Note: the PDK is modified. The flow below ran on IHP SG13G2 with a modified .lib file, in which the cells' delays, pin capacitances and power were randomly rescaled. The results are therefore not those of the original IHP SG13G2. The other PDK files (.lef, .gds, wire RC) are unchanged.

<file path="config.mk">
export PLATFORM = ihp-sg13g2
export DESIGN_NAME = alu_pipe
export DESIGN_NICKNAME = d
export VERILOG_FILES = /design/src/rtl/alu_pipe.sv
export SDC_FILE = /design/constraint.sdc
export NUM_CORES = 1
export LEC_CHECK = 0
export ABC_AREA = 1
export BUFFER_PORTS_ARGS = -buffer_cell sg13g2_buf_2
export CORE_UTILIZATION = 50
export DETAILED_ROUTE_END_ITERATION = 10
export LIB_FILES = /design/modified/sg13g2_stdcell_typ_1p20V_25C.lib
export PLACE_DENSITY = 0.69
export SYNTH_ARGS = -nofsm -noshare
export SYNTH_HDL_FRONTEND = slang
export SYNTH_SLANG_ARGS = --single-unit
export TNS_END_PERCENT = 10
</file>
<file path="constraint.sdc">
create_clock -name clk -period 3.1 [get_ports clk]
set_input_delay 0.62 -clock clk [delete_from_list [all_inputs] [get_ports clk]]
set_output_delay 0.62 -clock clk [all_outputs]
set_load 0.1 [all_outputs]
</file>
<file path="src/rtl/alu_pipe.sv">
// Two-stage pipelined ALU: operand register, then result register.
// Valid/ready flow control with tag passthrough and a sticky overflow bit.
module alu_pipe #(
  parameter int WIDTH = 16,
  parameter int TAG_W = 4
) (
  input  logic             clk,
  input  logic             rst,
  input  logic             in_valid,
  output logic             in_ready,
  input  logic [WIDTH-1:0] A,
  input  logic [WIDTH-1:0] B,
  input  logic [4:0]       alu_code,
  input  logic [TAG_W-1:0] in_tag,
  output logic             out_valid,
  input  logic             out_ready,
  output logic [WIDTH-1:0] C,
  output logic             overflow,
  output logic             illegal,
  output logic [TAG_W-1:0] out_tag,
  output logic             sticky_ovf,
  input  logic             clr_sticky
);

  localparam int SW  = $clog2(WIDTH);
  localparam int MSB = WIDTH - 1;

  typedef struct packed {
    logic [WIDTH-1:0] a;
    logic [WIDTH-1:0] b;
    logic [4:0]       code;
    logic [TAG_W-1:0] tag;
  } op_t;

  op_t  s1;
  logic s1_valid;
  logic adv2;

  assign adv2     = !out_valid || out_ready;
  assign in_ready = !s1_valid || adv2;

  always_ff @(posedge clk) begin
    if (rst) begin
      s1_valid <= 1'b0;
      s1       <= '0;
    end else if (in_ready) begin
      s1_valid <= in_valid;
      if (in_valid) begin
        s1 <= '{a: A, b: B, code: alu_code, tag: in_tag};
      end
    end
  end

  logic [1:0]       grp;
  logic [2:0]       fn;
  logic [WIDTH:0]   sum;
  logic [WIDTH:0]   dif;
  logic [WIDTH-1:0] inc;
  logic [WIDTH-1:0] dec;
  logic [SW-1:0]    sh;
  logic [SW:0]      sh1;
  logic [WIDTH-1:0] top;
  logic             sla_ovf;
  logic [WIDTH-1:0] sra;
  logic             lt;
  logic             eq;
  logic             sa;
  logic             sb;

  assign grp = s1.code[4:3];
  assign fn  = s1.code[2:0];
  assign sa  = s1.a[MSB];
  assign sb  = s1.b[MSB];

  assign sum = {1'b0, s1.a} + {1'b0, s1.b};
  assign dif = {1'b0, s1.a} - {1'b0, s1.b};
  assign inc = s1.a + WIDTH'(1);
  assign dec = s1.a - WIDTH'(1);

  // SLA keeps sign only if the top s+1 bits of A all match A's sign.
  assign sh      = s1.b[SW-1:0];
  assign sh1     = {1'b0, sh} + {{SW{1'b0}}, 1'b1};
  assign top     = ~({WIDTH{1'b1}} >> sh1);
  assign sla_ovf = |((s1.a ^ {WIDTH{sa}}) & top);
  assign sra     = $signed(s1.a) >>> sh;

  assign lt = $signed(s1.a) < $signed(s1.b);
  assign eq = s1.a == s1.b;

  logic [WIDTH-1:0] c_n;
  logic             ovf_n;
  logic             ill_n;

  always_comb begin
    c_n   = '0;
    ovf_n = 1'b0;
    ill_n = 1'b0;
    unique case (grp)
      2'b00: begin
        unique case (fn)
          3'b000: begin
            c_n   = sum[MSB:0];
            ovf_n = sum[WIDTH];
          end
          3'b001: begin
            c_n   = sum[MSB:0];
            ovf_n = (sa == sb) && (sum[MSB] != sa);
          end
          3'b010: begin
            c_n   = dif[MSB:0];
            ovf_n = dif[WIDTH];
          end
          3'b011: begin
            c_n   = dif[MSB:0];
            ovf_n = (sa != sb) && (dif[MSB] != sa);
          end
          3'b100: begin
            c_n   = inc;
            ovf_n = !sa && inc[MSB];
          end
          3'b101: begin
            c_n   = dec;
            ovf_n = sa && !dec[MSB];
          end
          default: ill_n = 1'b1;
        endcase
      end
      2'b01: begin
        unique case (fn)
          3'b000:  c_n = s1.a & s1.b;
          3'b001:  c_n = s1.a | s1.b;
          3'b010:  c_n = s1.a ^ s1.b;
          3'b100:  c_n = ~s1.a;
          default: ill_n = 1'b1;
        endcase
      end
      2'b10: begin
        unique case (fn)
          3'b000: c_n = s1.a << sh;
          3'b001: c_n = s1.a >> sh;
          3'b010: begin
            c_n   = s1.a << sh;
            ovf_n = sla_ovf;
          end
          3'b011:  c_n = sra;
          default: ill_n = 1'b1;
        endcase
      end
      default: begin
        unique case (fn)
          3'b000:  c_n = WIDTH'(lt || eq);
          3'b001:  c_n = WIDTH'(lt);
          3'b010:  c_n = WIDTH'(!eq);
          3'b011:  c_n = WIDTH'(eq);
          3'b100:  c_n = WIDTH'(!lt);
          3'b101:  c_n = WIDTH'(!(lt || eq));
          default: ill_n = 1'b1;
        endcase
      end
    endcase
  end

  always_ff @(posedge clk) begin
    if (rst) begin
      out_valid <= 1'b0;
      C         <= '0;
      overflow  <= 1'b0;
      illegal   <= 1'b0;
      out_tag   <= '0;
    end else if (adv2) begin
      out_valid <= s1_valid;
      if (s1_valid) begin
        C        <= c_n;
        overflow <= ovf_n;
        illegal  <= ill_n;
        out_tag  <= s1.tag;
      end
    end
  end

  // A set on consumption outranks a simultaneous clear.
  always_ff @(posedge clk) begin
    if (rst) begin
      sticky_ovf <= 1'b0;
    end else if (out_valid && out_ready && overflow) begin
      sticky_ovf <= 1'b1;
    end else if (clr_sticky) begin
      sticky_ovf <= 1'b0;
    end
  end

endmodule

</file>
<file path="ihp-sg13g2_excerpts/config.mk">
# Excerpt of ihp-sg13g2/config.mk
# A value set with ?= is a default, which the design's own settings replace.
export DONT_USE_CELLS += \
sg13g2_lgcp_1 \
sg13g2_sighold \
sg13g2_slgcp_1 \
sg13g2_dfrbp_2
export IO_PLACER_V ?= Metal2
export IO_PLACER_H ?= Metal3
export MIN_ROUTING_LAYER    ?= Metal2
export MAX_ROUTING_LAYER    ?= Metal5
</file>
<file path="ihp-sg13g2_excerpts/tech.lef">
# Excerpt of ihp-sg13g2/lef/sg13g2_tech.lef
LAYER Metal2
  TYPE ROUTING ;
  DIRECTION VERTICAL ;
  PITCH 0.48 ;
  WIDTH 0.20 ;
END Metal2
LAYER Metal3
  TYPE ROUTING ;
  DIRECTION HORIZONTAL ;
  PITCH 0.42 ;
  WIDTH 0.20 ;
END Metal3
LAYER Metal4
  TYPE ROUTING ;
  DIRECTION VERTICAL ;
  PITCH 0.48 ;
  WIDTH 0.20 ;
END Metal4
LAYER Metal5
  TYPE ROUTING ;
  DIRECTION HORIZONTAL ;
  PITCH 0.42 ;
  WIDTH 0.20 ;
END Metal5
# Excerpt of ihp-sg13g2/lef/sg13g2_stdcell.lef
SITE CoreSite
  CLASS CORE ;
  SIZE 0.48 BY 3.78 ;
END CoreSite
</file>
<file path="ihp-sg13g2_excerpts/setRC.tcl">
# Excerpt of ihp-sg13g2/setRC.tcl
# Resistance in kohm and capacitance in pF, per um of wire. Final timing uses extracted values instead.
set_layer_rc -layer Metal2 -resistance 2.53519E-03 -capacitance 1.69121E-04
set_layer_rc -layer Metal3 -resistance 1.54329E-03 -capacitance 1.82832E-04
set_layer_rc -layer Metal4 -resistance 6.31424E-04 -capacitance 1.66454E-04
set_layer_rc -layer Metal5 -resistance 6.84051E-04 -capacitance 8.57431E-05
set_wire_rc -signal -resistance 2.07259E-03 -capacitance 1.73072E-04
set_wire_rc -clock -resistance 2.48603E-03 -capacitance 1.44812E-04
</file>
<file path="ihp-sg13g2_excerpts/modified/cells.lib">
/* modified .lib (not the original values) */
/* Excerpt of the modified library that the flow read. It holds, for a selection of cell families,
   the type with the most total area after synthesis of run 1. Some cells of the worst setup path
   after layout of run 1 are included. Some of that path's arcs have their delay table, with only
   the index points near the path's slews and loads. Of an arc's conditions, only those that set its
   delay on the path are kept. The other tables are samples, cut to their first index points.
   Everything else is left out. */
/* /design/modified/sg13g2_stdcell_typ_1p20V_25C.lib (modified) */
library (sg13g2_stdcell_typ_1p20V_25C) {
  delay_model : table_lookup;
  capacitive_load_unit (1,pf);
  leakage_power_unit : "1pW";
  time_unit : "1ns";
  voltage_unit : "1V";
  nom_voltage : 1.2;
  power_lut_template (POWER_7x7ds1) {
    variable_1 : input_transition_time;
    variable_2 : total_output_net_capacitance;
  }
  lu_table_template (TIMING_DELAY_7x7ds1) {
    variable_1 : input_net_transition;
    variable_2 : total_output_net_capacitance;
  }
  power_lut_template (passive_POWER_7x1ds1) {
    variable_1 : input_transition_time;
  }
  cell (sg13g2_a21oi_1) {
    area : 9.072;
    cell_leakage_power : 67.5414;
    pin (Y) {
      direction : "output";
      function : "!((A1*A2)+B1)";
      max_capacitance : 0.3;
    }
    pin (A1) {
      direction : "input";
      capacitance : 0.00247141;
    }
    pin (A2) {
      direction : "input";
      capacitance : 0.00250058;
    }
    pin (B1) {
      direction : "input";
      capacitance : 0.0023602;
    }
  }
  cell (sg13g2_a21oi_2) {
    area : 14.5152;
    pin (Y) {
      direction : "output";
      function : "!((A1*A2)+B1)";
      max_capacitance : 0.6;
      timing () {
        related_pin : "B1";
        timing_sense : negative_unate;
        timing_type : combinational;
        when : "(A1 * !A2)";
        cell_fall (TIMING_DELAY_7x7ds1) {
          index_1 ("0.0186, 0.0966, 0.174");
          index_2 ("0.001, 0.0468");
          values ( \
            "0.0190386, 0.0702143", \
            "0.0374893, 0.113989", \
            "0.0473042, 0.146663" \
          );
        }
      }
    }
    pin (A1) {
      direction : "input";
      capacitance : 0.00476669;
    }
    pin (A2) {
      direction : "input";
      capacitance : 0.00498583;
    }
    pin (B1) {
      direction : "input";
      capacitance : 0.00462489;
    }
  }
  cell (sg13g2_a221oi_1) {
    area : 14.5152;
    pin (Y) {
      direction : "output";
      function : "!((A1*A2)+(B1*B2)+C1)";
      max_capacitance : 0.3;
      timing () {
        related_pin : "C1";
        timing_sense : negative_unate;
        timing_type : combinational;
        when : "(!A1 * !A2 * B1 * !B2)";
        cell_fall (TIMING_DELAY_7x7ds1) {
          index_1 ("0.0186, 0.0966");
          index_2 ("0.001, 0.0234");
          values ( \
            "0.0239078, 0.0728261", \
            "0.0477339, 0.11708" \
          );
        }
      }
    }
    pin (A1) {
      direction : "input";
      capacitance : 0.00243257;
    }
    pin (A2) {
      direction : "input";
      capacitance : 0.00246203;
    }
    pin (B1) {
      direction : "input";
      capacitance : 0.00239811;
    }
    pin (B2) {
      direction : "input";
      capacitance : 0.00247688;
    }
    pin (C1) {
      direction : "input";
      capacitance : 0.00234184;
    }
  }
  cell (sg13g2_and2_1) {
    area : 9.072;
    cell_leakage_power : 52.2918;
    pin (X) {
      direction : "output";
      function : "(A*B)";
      max_capacitance : 0.3;
      timing () {
        related_pin : "A";
        timing_sense : positive_unate;
        timing_type : combinational;
        cell_rise (TIMING_DELAY_7x7ds1) {
          index_1 ("0.0186, 0.0966, 0.174");
          index_2 ("0.001, 0.0234");
          values ( \
            "0.0477342, 0.097259", \
            "0.0709108, 0.121136", \
            "0.0861199, 0.13694" \
          );
        }
      }
    }
    pin (A) {
      direction : "input";
      capacitance : 0.00226288;
    }
    pin (B) {
      direction : "input";
      capacitance : 0.00225715;
    }
  }
  cell (sg13g2_buf_1) {
    area : 7.2576;
    cell_leakage_power : 41.9205;
    pin (X) {
      direction : "output";
      function : "A";
      max_capacitance : 0.3;
      timing () {
        related_pin : "A";
        timing_sense : positive_unate;
        timing_type : combinational;
        cell_rise (TIMING_DELAY_7x7ds1) {
          index_1 ("0.0186, 0.0966");
          index_2 ("0.001, 0.0234, 0.039");
          values ( \
            "0.0258445, 0.0599638, 0.0826233", \
            "0.0431466, 0.0775986, 0.100295" \
          );
        }
      }
    }
    pin (A) {
      direction : "input";
      capacitance : 0.00196915;
    }
  }
  cell (sg13g2_dfrbpq_1) {
    area : 48.9888;
    cell_leakage_power : 219.522;
    pin (Q) {
      direction : "output";
      function : "IQ";
      max_capacitance : 0.3;
      timing () {
        related_pin : "CLK";
        timing_sense : non_unate;
        timing_type : rising_edge;
        cell_fall (TIMING_DELAY_7x7ds1) {
          index_1 ("0.0186, 0.0966");
          index_2 ("0.0234, 0.039");
          values ( \
            "0.211209, 0.246168", \
            "0.249322, 0.284419" \
          );
        }
      }
    }
    pin (CLK) {
      direction : "input";
      capacitance : 0.00182799;
      internal_power () {
        rise_power (passive_POWER_7x1ds1) {
          index_1 ("0.0186, 0.0966, 0.174");
          values ( \
            "0.00629668, 0.00607648, 0.00609153" \
          );
        }
      }
    }
    pin (D) {
      direction : "input";
      capacitance : 0.000936949;
    }
    pin (RESET_B) {
      direction : "input";
      capacitance : 0.0033572;
    }
    ff (IQ,IQN) {
      clear : "RESET_B'";
      clocked_on : "CLK";
      next_state : "D";
    }
  }
  cell (sg13g2_inv_1) {
    area : 5.4432;
    cell_leakage_power : 44.1022;
    pin (Y) {
      direction : "output";
      function : "!(A)";
      max_capacitance : 0.3;
      timing () {
        related_pin : "A";
        timing_sense : negative_unate;
        timing_type : combinational;
        cell_fall (TIMING_DELAY_7x7ds1) {
          index_1 ("0.0186, 0.0966");
          index_2 ("0.001, 0.0234");
          values ( \
            "0.0111349, 0.040403", \
            "0.0222232, 0.065996" \
          );
        }
      }
    }
    pin (A) {
      direction : "input";
      capacitance : 0.00212191;
    }
  }
  cell (sg13g2_nand2_1) {
    area : 7.2576;
    cell_leakage_power : 31.6858;
    pin (Y) {
      direction : "output";
      function : "!(A*B)";
      max_capacitance : 0.3;
    }
    pin (A) {
      direction : "input";
      capacitance : 0.00210673;
    }
    pin (B) {
      direction : "input";
      capacitance : 0.00217403;
    }
  }
  cell (sg13g2_nand3_1) {
    area : 9.072;
    pin (Y) {
      direction : "output";
      function : "!(A*B*C)";
      max_capacitance : 0.3;
      timing () {
        related_pin : "A";
        timing_sense : negative_unate;
        timing_type : combinational;
        cell_fall (TIMING_DELAY_7x7ds1) {
          index_1 ("0.0186, 0.0966");
          index_2 ("0.001, 0.0234, 0.039");
          values ( \
            "0.0434903, 0.178441, 0.270573", \
            "0.0687264, 0.21491, 0.307567" \
          );
        }
      }
    }
    pin (A) {
      direction : "input";
      capacitance : 0.00210223;
    }
    pin (B) {
      direction : "input";
      capacitance : 0.00219693;
    }
    pin (C) {
      direction : "input";
      capacitance : 0.00217479;
    }
  }
  cell (sg13g2_nor2_1) {
    area : 7.2576;
    cell_leakage_power : 35.6571;
    pin (Y) {
      direction : "output";
      function : "!(A+B)";
      max_capacitance : 0.3;
      internal_power () {
        related_pin : "B";
        rise_power (POWER_7x7ds1) {
          index_1 ("0.0186, 0.0966");
          index_2 ("0.001, 0.0234, 0.039");
          values ( \
            "0.00154586, 0.001835, 0.00183673", \
            "0.00148813, 0.00165971, 0.00168429" \
          );
        }
      }
    }
    pin (A) {
      direction : "input";
      capacitance : 0.00200685;
    }
    pin (B) {
      direction : "input";
      capacitance : 0.00192658;
    }
  }
  cell (sg13g2_nor2_2) {
    area : 10.8864;
    pin (Y) {
      direction : "output";
      function : "!(A+B)";
      max_capacitance : 0.3;
      timing () {
        related_pin : "B";
        timing_sense : negative_unate;
        timing_type : combinational;
        cell_rise (TIMING_DELAY_7x7ds1) {
          index_1 ("0.0186, 0.0966, 0.174, 0.3294");
          index_2 ("0.001, 0.0234, 0.039");
          values ( \
            "0.0276442, 0.0883923, 0.129028", \
            "0.0459106, 0.118585, 0.160133", \
            "0.0553099, 0.143836, 0.189058", \
            "0.0683452, 0.182447, 0.237351" \
          );
        }
      }
    }
    pin (A) {
      direction : "input";
      capacitance : 0.00383019;
    }
    pin (B) {
      direction : "input";
      capacitance : 0.00369885;
    }
  }
  cell (sg13g2_o21ai_1) {
    area : 9.072;
    cell_leakage_power : 74.7176;
    pin (Y) {
      direction : "output";
      function : "!((A1+A2)*B1)";
      max_capacitance : 0.3;
      timing () {
        related_pin : "A2";
        timing_sense : negative_unate;
        timing_type : combinational;
        cell_fall (TIMING_DELAY_7x7ds1) {
          index_1 ("0.0186, 0.0966");
          index_2 ("0.001, 0.0234");
          values ( \
            "0.0326376, 0.110949", \
            "0.0519294, 0.140055" \
          );
        }
      }
      internal_power () {
        related_pin : "B1";
        rise_power (POWER_7x7ds1) {
          index_1 ("0.0186, 0.0966, 0.174");
          index_2 ("0.001, 0.0234");
          values ( \
            "0.00167436, 0.0021821", \
            "0.00152273, 0.00194875", \
            "0.00166932, 0.00180573" \
          );
        }
      }
    }
    pin (A1) {
      direction : "input";
      capacitance : 0.00219151;
    }
    pin (A2) {
      direction : "input";
      capacitance : 0.00217139;
    }
    pin (B1) {
      direction : "input";
      capacitance : 0.00208626;
    }
  }
  cell (sg13g2_or3_1) {
    area : 12.7008;
    cell_leakage_power : 49.9884;
    pin (X) {
      direction : "output";
      function : "(A+B+C)";
      max_capacitance : 0.3;
      timing () {
        related_pin : "A";
        timing_sense : positive_unate;
        timing_type : combinational;
        cell_rise (TIMING_DELAY_7x7ds1) {
          index_1 ("0.0186, 0.0966, 0.174");
          index_2 ("0.001, 0.0234, 0.039");
          values ( \
            "0.0335693, 0.0687424, 0.0914716", \
            "0.0548298, 0.090208, 0.112916", \
            "0.0692843, 0.10523, 0.127919" \
          );
        }
      }
    }
    pin (A) {
      direction : "input";
      capacitance : 0.00254235;
    }
    pin (B) {
      direction : "input";
      capacitance : 0.00247708;
    }
    pin (C) {
      direction : "input";
      capacitance : 0.00235502;
    }
  }
  cell (sg13g2_tiehi) {
    area : 7.2576;
    cell_leakage_power : 19.7425;
    pin (L_HI) {
      direction : "output";
      function : "1";
    }
  }
  cell (sg13g2_xnor2_1) {
    area : 14.5152;
    cell_leakage_power : 68.1684;
    pin (Y) {
      direction : "output";
      function : "!(A^B)";
      max_capacitance : 0.3;
      timing () {
        related_pin : "A";
        timing_sense : non_unate;
        timing_type : combinational;
        cell_rise (TIMING_DELAY_7x7ds1) {
          index_1 ("0.0186, 0.0966");
          index_2 ("0.001, 0.0234, 0.039");
          values ( \
            "0.0511323, 0.17523, 0.259766", \
            "0.0770215, 0.205468, 0.290346" \
          );
        }
      }
    }
    pin (A) {
      direction : "input";
      capacitance : 0.00477852;
    }
    pin (B) {
      direction : "input";
      capacitance : 0.00432506;
    }
  }
}
</file>
(results with the modified .lib)
# The excerpt's cells in the synthesized netlist of run 1
[synth_cell_usage] cell="dfrbpq_1" count=66 area_um2=3233.3
[synth_cell_usage] cell="nor2_1" count=229 area_um2=1662.0
[synth_cell_usage] cell="o21ai_1" count=170 area_um2=1542.2
[synth_cell_usage] cell="a21oi_1" count=128 area_um2=1161.2
[synth_cell_usage] cell="inv_1" count=114 area_um2=620.5
[synth_cell_usage] cell="nand2_1" count=65 area_um2=471.7
[synth_cell_usage] cell="nor2_2" count=39 area_um2=424.6
[synth_cell_usage] cell="a221oi_1" count=25 area_um2=362.9
[synth_cell_usage] cell="buf_1" count=49 area_um2=355.6
[synth_cell_usage] cell="xnor2_1" count=12 area_um2=174.2
[synth_cell_usage] cell="nand3_1" count=13 area_um2=117.9
[synth_cell_usage] cell="and2_1" count=7 area_um2=63.5
[synth_cell_usage] cell="or3_1" count=3 area_um2=38.1
[synth_cell_usage] cell="a21oi_2" count=2 area_um2=29.0
[synth_cell_usage] cell="tiehi" count=1 area_um2=7.3
[synth_cell_usage] cell="other types (22)" count=219 area_um2=2707.7
[synth_cell_usage] cell="total" count=1142 area_um2=12971.8

# Worst setup path after layout of run 1, arc by arc
# Loads are pin plus wire capacitance. Wire resistance can move a delay away from a plain table lookup.
[layout_launch] path_type="reg2reg" launch_clock_arrival_ns=0.1280
[layout_arcs] cell="dfrbpq_1" pins="CLK to Q" edge_in_out="rise to fall" wire_delay_in_ns=0.0000 input_slew_ns=0.0117 load_cap_pF=0.0351 arc_delay_ns=0.2338
[layout_arcs] cell="inv_8" pins="A to Y" edge_in_out="fall to rise" wire_delay_in_ns=0.0004 input_slew_ns=0.1140 load_cap_pF=0.0283 arc_delay_ns=0.0260
[layout_arcs] cell="nand2_2" pins="B to Y" edge_in_out="rise to fall" wire_delay_in_ns=0.0003 input_slew_ns=0.0206 load_cap_pF=0.0131 arc_delay_ns=0.0598
[layout_arcs] cell="nor2_1" pins="B to Y" edge_in_out="fall to rise" wire_delay_in_ns=0.0002 input_slew_ns=0.0485 load_cap_pF=0.0034 arc_delay_ns=0.0526
[layout_arcs] cell="inv_1" pins="A to Y" edge_in_out="rise to fall" wire_delay_in_ns=0.0000 input_slew_ns=0.0488 load_cap_pF=0.0091 arc_delay_ns=0.0280
[layout_arcs] cell="nor2_1" pins="B to Y" edge_in_out="fall to rise" wire_delay_in_ns=0.0001 input_slew_ns=0.0217 load_cap_pF=0.0053 arc_delay_ns=0.0548
[layout_arcs] cell="inv_2" pins="A to Y" edge_in_out="rise to fall" wire_delay_in_ns=0.0000 input_slew_ns=0.0629 load_cap_pF=0.0131 arc_delay_ns=0.0255
[layout_arcs] cell="nor2_2" pins="B to Y" edge_in_out="fall to rise" wire_delay_in_ns=0.0001 input_slew_ns=0.0183 load_cap_pF=0.0085 arc_delay_ns=0.0479
[layout_arcs] cell="inv_1" pins="A to Y" edge_in_out="rise to fall" wire_delay_in_ns=0.0000 input_slew_ns=0.0488 load_cap_pF=0.0052 arc_delay_ns=0.0220
[layout_arcs] cell="nor2_1" pins="B to Y" edge_in_out="fall to rise" wire_delay_in_ns=0.0000 input_slew_ns=0.0152 load_cap_pF=0.0037 arc_delay_ns=0.0448
[layout_arcs] cell="inv_1" pins="A to Y" edge_in_out="rise to fall" wire_delay_in_ns=0.0000 input_slew_ns=0.0490 load_cap_pF=0.0068 arc_delay_ns=0.0244
[layout_arcs] cell="nor2_1" pins="B to Y" edge_in_out="fall to rise" wire_delay_in_ns=0.0001 input_slew_ns=0.0178 load_cap_pF=0.0031 arc_delay_ns=0.0422
[layout_arcs] cell="(+8 left out)"
[layout_arcs] cell="inv_1" pins="A to Y" edge_in_out="rise to fall" wire_delay_in_ns=0.0001 input_slew_ns=0.0490 load_cap_pF=0.0040 arc_delay_ns=0.0202
[layout_arcs] cell="nor2_2" pins="B to Y" edge_in_out="fall to rise" wire_delay_in_ns=0.0000 input_slew_ns=0.0134 load_cap_pF=0.0115 arc_delay_ns=0.0545
[layout_arcs] cell="nand3_1" pins="A to Y" edge_in_out="rise to fall" wire_delay_in_ns=0.0001 input_slew_ns=0.0580 load_cap_pF=0.0171 arc_delay_ns=0.1574
[layout_arcs] cell="nor2_2" pins="B to Y" edge_in_out="fall to rise" wire_delay_in_ns=0.0001 input_slew_ns=0.1605 load_cap_pF=0.0066 arc_delay_ns=0.0749
[layout_arcs] cell="o21ai_1" pins="A2 to Y" edge_in_out="rise to fall" wire_delay_in_ns=0.0000 input_slew_ns=0.0597 load_cap_pF=0.0044 arc_delay_ns=0.0553
[layout_arcs] cell="a21oi_1" pins="B1 to Y" edge_in_out="fall to rise" wire_delay_in_ns=0.0000 input_slew_ns=0.0959 load_cap_pF=0.0036 arc_delay_ns=0.0836
[layout_arcs] cell="a221oi_1" pins="C1 to Y" edge_in_out="rise to fall" wire_delay_in_ns=0.0000 input_slew_ns=0.0648 load_cap_pF=0.0038 arc_delay_ns=0.0457
[layout_arcs] cell="o21ai_1" pins="B1 to Y" edge_in_out="fall to rise" wire_delay_in_ns=0.0000 input_slew_ns=0.0734 load_cap_pF=0.0066 arc_delay_ns=0.0547
[layout_arcs] cell="a21oi_2" pins="B1 to Y" edge_in_out="rise to fall" wire_delay_in_ns=0.0000 input_slew_ns=0.0838 load_cap_pF=0.0055 arc_delay_ns=0.0416
[layout_arcs] cell="nor2b_2" pins="A to Y" edge_in_out="fall to rise" wire_delay_in_ns=0.0000 input_slew_ns=0.0453 load_cap_pF=0.0044 arc_delay_ns=0.0428
[layout_arcs] cell="nor2b_2" pins="A to Y" edge_in_out="rise to fall" wire_delay_in_ns=0.0000 input_slew_ns=0.0376 load_cap_pF=0.0045 arc_delay_ns=0.0262
[layout_arcs] cell="nor2b_2" pins="A to Y" edge_in_out="fall to rise" wire_delay_in_ns=0.0000 input_slew_ns=0.0224 load_cap_pF=0.0028 arc_delay_ns=0.0330
[layout_path_end] arrival_time_ns=1.7792 t_required_ns=3.1221 path_slack_ns=1.3430

(results with the modified .lib)
==> results.cfg, run 1 <==
[status]
outcome = finished, violations left
violations = max-fanout violations

[worst_setup_path]
rrSetupSlack_ns = 1.34
cp.arrival_ns = 1.78
reg2reg_depth = 31
cpMaxStageDelayCell = dfrbpq_1
critPathLaunchType = flip-flop
startpoint = s1[26]$_SDFFE_PP0P_
cpMostUsedCell = inv_1
critPathMaxFanout = 6
cpLargestDelayFamily = simple AND/OR/NAND/NOR gates
path_buf_inv = 10
worstSetupPathType = flip-flop to flip-flop
r2r_end = C[15]$_SDFFE_PP0P_
cpPeakStageDelay_ns = 0.23
cp_data_required_time_ns = 3.12
r2r-start = s1[26]$_SDFFE_PP0P_
worst_setup_path_end_kind = flip-flop

[route]
dr.pass1.iters = 5
drt-initial-drc-count = 676
vias = 8312
ant_nets = 0
drc = 0
vias_per_cell = 6.31
routedWlPerCell_um = 26.2
wirelength_um = 34500

[sta]
slew_headroom_pct = 75.3
rsz0062_at_grt = no
fin_setup_tns_ns = 0
fmax_ghz = 0.569
post-route-min-period_ns = 1.76
tightest_slew_ns = 0.621
setup_violations = 0
final-hold-violation-count = 0
drv_fanout = 1
fin_crit_sh_pct = 56.7
finClkSkew_ns = 0.0122
slew_violations = 0

[power]
cellLeakagePower_nw = 273
vdd_drop_max_uv = 6060
power.density_nw_per_um2 = 159

[floorplanning]
nWellTaps = 0
core-area_um2 = 25500
die_w_um = 196
start_util_pct = 50.8
io_pins = 71
die_height_um = 196
die_area_um2 = 38400
row_count = 42

[hold_path]
whs_path_depth = 2
hp-start = s1[2]$_SDFFE_PP0P_
holdPathEnd = out_tag[2]$_SDFFE_PP0P_
min_path_type = flip-flop to flip-flop

[yosys]
synth_ff_type = dfrbpq_1
synth.most_common_cell = nor2_1
synth_area_leaders = dfrbpq_1 (25%), nor2_1 (13%), o21ai_1 (12%)
synth_commonest_cells = nor2_1 (229), o21ai_1 (170), a21oi_1 (128), inv_1 (114), dfrbpq_1 (66)
netlist.area_leader.share_pct = 24.9
ys_seq_elements = 66
ys_warn_count = 1
ys_seq_area_share_pct = 24.9
avgSynthCellArea_um2 = 11.4
synth.distinct_cells = 37
synthesis.area_um2 = 13000
syn_inst = 1142
yosysTopAreaCell = dfrbpq_1

[clock_network]
cts_buffers = 17
clkSinkCount = 66
cts-root-buf = buf_8
cts.repair.resized = 0
clock_latency_ns = 0.14
cts_tree = built
clock_path_buffers = 2
htreeDepth = 4
postCtsSetupRepairBufs = 0
clkTransAtPathRegs_ns = 0.01
hold_buffers = 0

[final_layout]
layout.area.seq_um2 = 3230
drive_gt1_share_pct = 14.4
n_antenna_cell = 0
layout-area-overhead-vs-synth_pct = 12.7
final_nets = 1351
finish.utilization_pct = 57.3
multi_input_area_um2 = 8050
fill_cells = 1585

[grt]
grt_start_max_net_pins = 17
first_global_vias = 8079
antenna_found_initial = 0
track_usage_pct = 12.2
grt_pass1_wl_um = 53900
grt_remaining_overflow = 0

[place]
gp_congestion = 0.547
place_hpwl_um = 28300
port_buffers = 70

[flow_run]
maxCapViolCount = 0
-- worst register-to-register path: cells and delay by family (launching register included) --
family	cells	stage delay [ns]
buffers and inverters	10	0.25
AO/OA/AOI/OAI	5	0.28
flip-flops	1	0.23
AND/OR/NAND/NOR	16	0.87
-- flip-flops by register name, indices dropped and copies added, names as in the netlist --
name,cells
C,16
fn,3
grp,2
illegal,1
out_tag,4
out_valid,1
overflow,1
s1,36
s1_valid,1
sticky_ovf,1
-- placed cells by master, fill, tap and decap left out, drive strengths merged --
cell | Yosys | layout
or3 | 3 | 3
nand3b | 8 | 8
a221oi | 25 | 25
nand2b | 8 | 8
xnor2 | 12 | 12
a21o | 5 | 5
tiehi | 1 | 66
inv | 128 | 128
nor4 | 10 | 10
and2 | 7 | 7
nand2 | 70 | 70
or2 | 4 | 4
nor3 | 62 | 62
nor2 | 268 | 268
o21ai | 170 | 170
nand3 | 13 | 13
buf | 72 | 182
nand4 | 4 | 4
dfrbpq | 66 | 66
a21oi | 130 | 130
and3 | 1 | 1
a22oi | 32 | 32
nor2b | 43 | 43
-- per-stage QoR --
step / std cells / total power [W] / instance area (µm²) / hold slack [ns] / worst slack, ns
after floorplan: 1207 / 0.00120 / 13400 / 0.240 / 1.61
after global placement: 1286 / 0.00138 / 13800 / 0.247 / 1.41
after detailed placement: 1286 / 0.00138 / 13800 / 0.251 / 1.36
after CTS: 1317 / 0.00232 / 14600 / 0.257 / 1.35
after global routing: 1317 / 0.00246 / 14600 / 0.266 / 1.11
final: 1317 / 0.00232 / 14600 / 0.253 / 1.34
-- layout make-up --
| type | count | share of cell area (%) |
|---|---|---|
| clock buffers | 31 | 5.82 |
| inverters | 128 | 5.37 |
| multi-input cells | 875 | 55.1 |
| flip-flops and latches | 66 | 22.1 |
| tie cells | 66 | 3.28 |
| repair buffers | 151 | 8.36 |
-- power breakdown --
| group | switching, W | internal [W] |
|---|---|---|
| clock network | 0.000292 | 0.000629 |
| logic | 0.000483 | 0.000190 |
| registers | 0.0000305 | 0.000700 |
-- routing by layer --
layer   wire [µm]  track usage, %  share of wire [%]  vias up
Metal5         94          0.0543               0.27        -
Metal4       3160           0.772                9.2       18
Metal3      15400            19.5                 45      396
Metal2      15800            29.5                 46     3750
Metal1          -               -                  -     4148
-- worst max path at each step --
stage	slack, ns	cells after the start	end
finish	1.34	31	C[15]$_SDFFE_PP0P_
global route	1.11	30	overflow$_SDFFE_PP0P_
CTS	1.35	31	C[15]$_SDFFE_PP0P_
detailed placement	1.36	30	C[15]$_SDFFE_PP0P_
global placement	1.41	26	overflow$_SDFFE_PP0P_
floorplan	1.61	4	in_ready
-- kinds of logic (layout without fill, tap and decap cells) --
family / Yosys count / count (layout) / share of synthesized area (%)
other cells: 1 / 66 / 0.0559
buf+inv: 200 / 310 / 13.0
simple gates: 501 / 501 / 33.7
xor+xnor: 12 / 12 / 1.34
flops: 66 / 66 / 24.9
compound gates: 362 / 362 / 27.0
No activity file was read; power rests on OpenSTA's default activity.
==> run 2, diff against run 1 <==
--- a/config.mk
+++ b/config.mk
@@ -5,12 +5,12 @@
 export SDC_FILE = /design/constraint.sdc
 export NUM_CORES = 1
 export LEC_CHECK = 0
-export ABC_AREA = 1
+export ABC_AREA = 0
 export BUFFER_PORTS_ARGS = -buffer_cell sg13g2_buf_2
 export CORE_UTILIZATION = 50
 export DETAILED_ROUTE_END_ITERATION = 10
 export LIB_FILES = /design/modified/sg13g2_stdcell_typ_1p20V_25C.lib
-export PLACE_DENSITY = 0.69
+export PLACE_DENSITY = 0.71
 export SYNTH_ARGS = -nofsm -noshare
 export SYNTH_HDL_FRONTEND = slang
 export SYNTH_SLANG_ARGS = --single-unit
==> constraint.sdc (replaced) <==
create_clock -name clk -period 1.6 [get_ports clk]
set_input_delay 0.32 -clock clk [delete_from_list [all_inputs] [get_ports clk]]
set_output_delay 0.32 -clock clk [all_outputs]
set_load 0.1 [all_outputs]
(results with the modified .lib)
==> run 2 against run 1 <==
  * The run still ends with max-fanout violations unresolved
  * Non-clock buffer count rose by 149
  * Final area up 15%
  * Setup slack worse by 1.3 ns
  * Clock skew rose by 0.019 ns
  * Sequential share of layout area is 2.8 points lower
  * Synthesized cell count up 8.8%
  * Combinational power grew 95%
  * Utilization is 2.8 points higher
  * Clock-buffer cell count did not move
  * Clock power increased by 93%
==> results.cfg, run 2 <==
[status]
outcome = finished, violations left
violations = max-fanout violations

[worst_setup_path]
worst_setup_path_end_kind = flip-flop
cp.arrival_ns = 1.57
worstSetupPathType = flip-flop to flip-flop
cp_data_required_time_ns = 1.58
cpMaxStageDelayCell = dfrbpq_1
reg2reg_depth = 18
rrSetupSlack_ns = 0.01
critPathLaunchType = flip-flop
critPathMaxFanout = 5
cpPeakStageDelay_ns = 0.16
cp_cell_sequence = nand2b_2 -> buf_1 -> buf_1 -> a21oi_1 -> o21ai_1 -> buf_2 -> a221oi_1 -> buf_2 -> o21ai_1 -> buf_2 -> a221oi_1 -> buf_1 -> nor3_2 -> buf_2 -> o21ai_1 -> and3_1 -> nor2_2 -> a221oi_1
cpMostUsedCell = buf_2

[sta]
finalWorstSetupSlack_ns = 0.00978
drv_fanout = 1
post-route-min-period_ns = 1.59
fin_setup_tns_ns = 0
slew_violations = 0
rsz0062_at_grt = yes
final-hold-violation-count = 0
slew_headroom_pct = 87.1
fin_crit_sh_pct = 99.4
fmax_ghz = 0.629
setup_violations = 0
finClkSkew_ns = 0.0311
tightest_slew_ns = 0.322

[yosys]
synth_compound_area_share_pct = 28.4
synth_ff_type = dfrbpq_1
synthesis.area_um2 = 14200
synth_area_leaders = dfrbpq_1 (23%), a21oi_1 (11%), nand2_1 (10%)
syn_inst = 1242
synthXorXnorAreaFrac_pct = 2.86
avgSynthCellArea_um2 = 11.4
synth.most_common_cell = nand2_1
synth_comb_area_leader = simple AND/OR/NAND/NOR gates
ys_seq_elements = 66
synth.distinct_cells = 37
synthMuxAreaShare_pct = 6.22
ys_seq_area_share_pct = 22.8
synth_commonest_cells = nand2_1 (205), a21oi_1 (171), o21ai_1 (142), buf_1 (141), nor2_1 (113)
ys_warn_count = 1
yosysTopAreaCell = dfrbpq_1
netlist.area_leader.share_pct = 22.8
synth-simple-area-share_pct = 30.4

[floorplanning]
die_height_um = 204
core-area_um2 = 27900
die_area_um2 = 41500
io_pins = 71
nWellTaps = 0
die_w_um = 204
start_util_pct = 50.9
row_count = 44

[route]
wirelength_um = 40100
ant_nets = 0
dr.pass1.iters = 5
vias = 9925
drt-initial-drc-count = 910
vias_per_cell = 6.66
drc = 0
routedWlPerCell_um = 26.9

[final_layout]
layout-area-overhead-vs-synth_pct = 18.1
regMostFlops = s1
final_nets = 1525
final_cell_count_no_fill = 1491
layout_common_cells = buf_1 (236), nand2_1 (204), a21oi_1 (171)
reg.largest.list = s1 x36, C x16, out_tag x4
finish.utilization_pct = 60.1
largest_reg_flops = 36
layout_commonest_cell = buf_1
drive_gt1_share_pct = 7.58
n_antenna_cell = 0

[grt]
grt.busiest_layer = Metal2
first_global_vias = 9385
track_usage_pct = 12.8
use_metal2_pct = 31.4
antenna_found_initial = 0
use_metal4_pct = 1.24
grt_pass1_wl_um = 61800
grt_remaining_overflow = 0
grt_start_max_net_pins = 17
grt_use_metal3_pct = 20.0

[clock_network]
clock_path_buffers = 2
cts_tree = built
cts-root-buf = buf_8
hold_buffers = 0
htreeDepth = 4
clock_latency_ns = 0.15
clkTransAtPathRegs_ns = 0.01
cts_buffers = 17
clkSinkCount = 66

[power]
power.density_nw_per_um2 = 267
vdd_drop_max_uv = 28800
cellLeakagePower_nw = 282

[hold_path]
whs_path_depth = 2
min_path_type = flip-flop to flip-flop

[place]
dp_cells = 1443
pre_cts_slack_ns = 0.000339
place_hpwl_um = 32700
port_buffers = 70
gp_congestion = 0.562

[flow_run]
maxCapViolCount = 0
[run 2: layer usage]
layer / wire length (µm) / vias to the layer above
Metal1: - / 4781
Metal2: 18300 / 4575
Metal3: 17700 / 550
Metal4: 3980 / 19
Metal5: 152 / -
[run 2: repair_timing]
item / 4_1_cts / 5_1_grt
setup endpoints to repair: 1 / 5
gates resized for setup: 0 / 11
setup buffers: 1 / 16
pin swaps: 1 / 17
[run 2: worst max-delay path, delay by kind of cell (launching register included)]
family,cells,cell delay [ns]
buffers and inverters,7,0.35
and+or+nand+nor,4,0.27
AOI/OAI and AO/OA,7,0.67
DFF,1,0.16
[run 2: power breakdown]
part | switching, W | internal [W]
logic | 0.000873 | 0.000436
registers | 0.0000436 | 0.00134
clock network | 0.000561 | 0.00122
total | 0.00148 | 0.00300
[run 2: cell type report]
class                           count  area, µm²
Multi-Input combinational cell    994       9710
Sequential cell                    66       3240
Timing Repair Buffer              300       2320
Tie cell                           66        479
Inverter                           34        187
Fill cell                        1627      11200
Clock buffer                       31        851
[run 2: through the flow]
stage | hold WS, ns | power [W] | instance area [µm²]
floorplan | 0.255 | 0.00222 | 14700
global placement | 0.263 | 0.00262 | 15700
global route | 0.209 | 0.00473 | 16800
finish | 0.277 | 0.00447 | 16800
detailed placement | 0.274 | 0.00263 | 15700
CTS | 0.278 | 0.00445 | 16600
[run 2: path summary, 6_finish.rpt]
| path | from | endpoint |
|---|---|---|
| setup reg to reg | s1[25]$_SDFFE_PP0P_ | C[0]$_SDFFE_PP0P_ |
| hold / removal | out_tag[2]$_SDFFE_PP0P_ | out_tag[2]$_SDFFE_PP0P_ |
| setup / recovery | s1[25]$_SDFFE_PP0P_ | C[0]$_SDFFE_PP0P_ |
| hold reg to reg | out_tag[2]$_SDFFE_PP0P_ | out_tag[2]$_SDFFE_PP0P_ |
[run 2: kinds of logic (layout without fill, tap and decap cells)]
family,count (synthesis),after routing
and+or+nand+nor,520,520
AOI/OAI and AO/OA,405,405
buffers and inverters,181,365
DFF,66,66
muxes,41,41
xor gates and xnor gates,28,28
other,1,66
==> run 3, diff against run 2 <==
--- a/config.mk
+++ b/config.mk
@@ -7,10 +7,10 @@
 export LEC_CHECK = 0
 export ABC_AREA = 0
 export BUFFER_PORTS_ARGS = -buffer_cell sg13g2_buf_2
-export CORE_UTILIZATION = 50
+export CORE_UTILIZATION = 57
 export DETAILED_ROUTE_END_ITERATION = 10
 export LIB_FILES = /design/modified/sg13g2_stdcell_typ_1p20V_25C.lib
-export PLACE_DENSITY = 0.71
+export PLACE_DENSITY = 0.8
 export SYNTH_ARGS = -nofsm -noshare
 export SYNTH_HDL_FRONTEND = slang
 export SYNTH_SLANG_ARGS = --single-unit
(results with the modified .lib)
==> run 3 against run 2 <==
  * The run ends with max-fanout violations, negative setup slack unresolved
  * Critical path depth decreased by 3
  * Flip-flop and latch count unchanged
  * Maximum frequency decreased by 1.0%
  * Setup slack got worse by 0.016 ns
  * Clock-buffer cell count unchanged
  * Clock skew decreased by 0.019 ns
  * Clock power about the same
  * Sequential share of layout area decreased by 0.062 points
  * Die area decreased by 10%
  * Final cell count decreased by 0.34%
  * Non-clock buffer count decreased by 5
  * Wire length decreased by 1.2%
  * Critical path type unchanged
  * Largest power group unchanged
==> results.cfg, run 3 (synthesis results as in run 2) <==
[clock_network]
cts_buffers = 17
clkTransAtPathRegs_ns = 0.01
clkSinkCount = 66
cts-root-buf = buf_8
htreeDepth = 4
cts_tree = built
clock_latency_ns = 0.14
clock_path_buffers = 2

[route]
wl_metal2_um = 17400
drt-initial-drc-count = 1035
drc = 0
routedWlPerCell_um = 26.6
ant_nets = 0
route.metal4.wl_um = 4800
wirelength_um = 39600
vias = 9984
dr.max_layer_used = Metal5
metal3_length_um = 17000
dr.pass1.iters = 5
vias_per_cell = 6.72

[floorplanning]
die_area_um2 = 37200
core-area_um2 = 24400
row_count = 41
start_util_pct = 58.2
die_w_um = 193
nWellTaps = 0
die_height_um = 193
io_pins = 71

[flow_run]
maxCapViolCount = 0

[grt]
first_global_vias = 9477
grt_start_max_net_pins = 17
antenna_found_initial = 0
grt_remaining_overflow = 0
track_usage_pct = 14.4
grt_pass1_wl_um = 62200

[final_layout]
n_antenna_cell = 0
regMostFlops = s1
layout_commonest_cell = buf_1
final_nets = 1520
finalInstanceArea_um2 = 16800
reg.largest.list = s1 x36, C x16, out_tag x4
layout_common_cells = buf_1 (224), nand2_1 (203), a21oi_1 (166)
largest_reg_flops = 36
drive_gt1_share_pct = 8.95
layout-area-overhead-vs-synth_pct = 18.5
fill_cells = 1318

[sta]
fin_setup_tns_ns = -0.00641
finClkSkew_ns = 0.0124
slew_headroom_pct = 87.3
slew_violations = 0
setup_violations = 1
final-hold-violation-count = 0
fin_crit_sh_pct = 100
fmax_ghz = 0.623
post-route-min-period_ns = 1.61
drv_fanout = 1
rsz0062_at_grt = yes
tightest_slew_ns = 0.317
finalWorstSetupSlack_ns = -0.00641

[worst_setup_path]
critPathMaxFanout = 6
cp.arrival_ns = 1.60
worst_setup_path_end_kind = flip-flop
worstSetupPathType = flip-flop to flip-flop
cp_data_required_time_ns = 1.60
rrSetupSlack_ns = -0.006
critPathLaunchType = flip-flop

[place]
gp_congestion = 0.598
placed_area_um2 = 15700
place_hpwl_um = 31800
port_buffers = 70

[hold_path]
min_path_type = flip-flop to flip-flop

[status]
violations = max-fanout violations, negative setup slack
outcome = finished, violations left

[power]
cellLeakagePower_nw = 209
power.density_nw_per_um2 = 265
vdd_drop_max_uv = 10400
==> run 3: cell types whose count changed in the layout (fill, tap and decap cells not counted), moves of 3 or more <==
cell	before	now
buf_1	236	224
buf_2	78	85
a21oi_1	171	166
a21oi_2	1	6
nor2_1	112	109
nor2_2	1	4
==> run 3: worst paths after layout <==
| path | start | to | depth (start not counted) |
|---|---|---|---|
| worst max-delay path | s1[27]$_SDFFE_PP0P_ | C[0]$_SDFFE_PP0P_ | 15 |
| worst min-delay path | s1[2]$_SDFFE_PP0P_ | out_tag[2]$_SDFFE_PP0P_ | 2 |
| worst max register to register | s1[27]$_SDFFE_PP0P_ | C[0]$_SDFFE_PP0P_ | 15 |
| worst min register to register | s1[2]$_SDFFE_PP0P_ | out_tag[2]$_SDFFE_PP0P_ | 2 |
==> run 3: critical path: stages, from the launching register on <==
cell and delay (ns):
dfrbpq_1 0.21, buf_1 0.07, nor2b_1 0.11, nor2_1 0.04
o21ai_1 0.03, buf_2 0.05, a221oi_1 0.07, buf_2 0.06
o21ai_1 0.06, buf_2 0.06, a221oi_1 0.09, nor3_2 0.15
nand3_1 0.13, a221oi_1 0.16, nor2_1 0.05, a221oi_1 0.14
==> run 3: cell type report <==
cell class	instances	area, µm²	share of cell area [%]
Clock buffer	31	851	5.05
Inverter	34	185	1.10
Multi-Input combinational cell	994	9790	58.2
Sequential cell	66	3240	19.2
Tie cell	66	479	2.84
Timing Repair Buffer	295	2300	13.6
==> run 3: what timing repair did <==
item,4_1_cts,5_1_grt
setup buffers,6,12
resized for setup,0,28
pin swaps,3,24
hold buffers,0,0
setup endpoints to repair,1,11
==> run 3: per-layer routing <==
metal | vias up | global-route usage (%)
Metal2 | 4432 | 34.6
Metal3 | 738 | 22.5
Metal5 | - | 0.134
Metal1 | 4778 | -
Metal4 | 36 | 1.70
==> run 3: report_power, final <==
group | internal (W) | switching [W]
Combinational | 0.000440 | 0.000889
Clock | 0.00122 | 0.000535
Sequential | 0.00134 | 0.0000404
Total | 0.00300 | 0.00146
==> run 3: stage by stage <==
stage / cells / utilization, % / hold WS, ns / setup slack (ns) / total power [W]
CTS: 1474 / 68.0 / 0.270 / 0.000931 / 0.00441
detailed placement: 1437 / 64.4 / 0.276 / 0.00312 / 0.00262
finish: 1486 / 69.0 / 0.273 / -0.00641 / 0.00447
global placement: 1437 / 64.4 / 0.264 / 0.0650 / 0.00260
global route: 1486 / 69.0 / 0.248 / -0.0977 / 0.00470
floorplan: 1307 / - / 0.255 / 0.153 / 0.00222
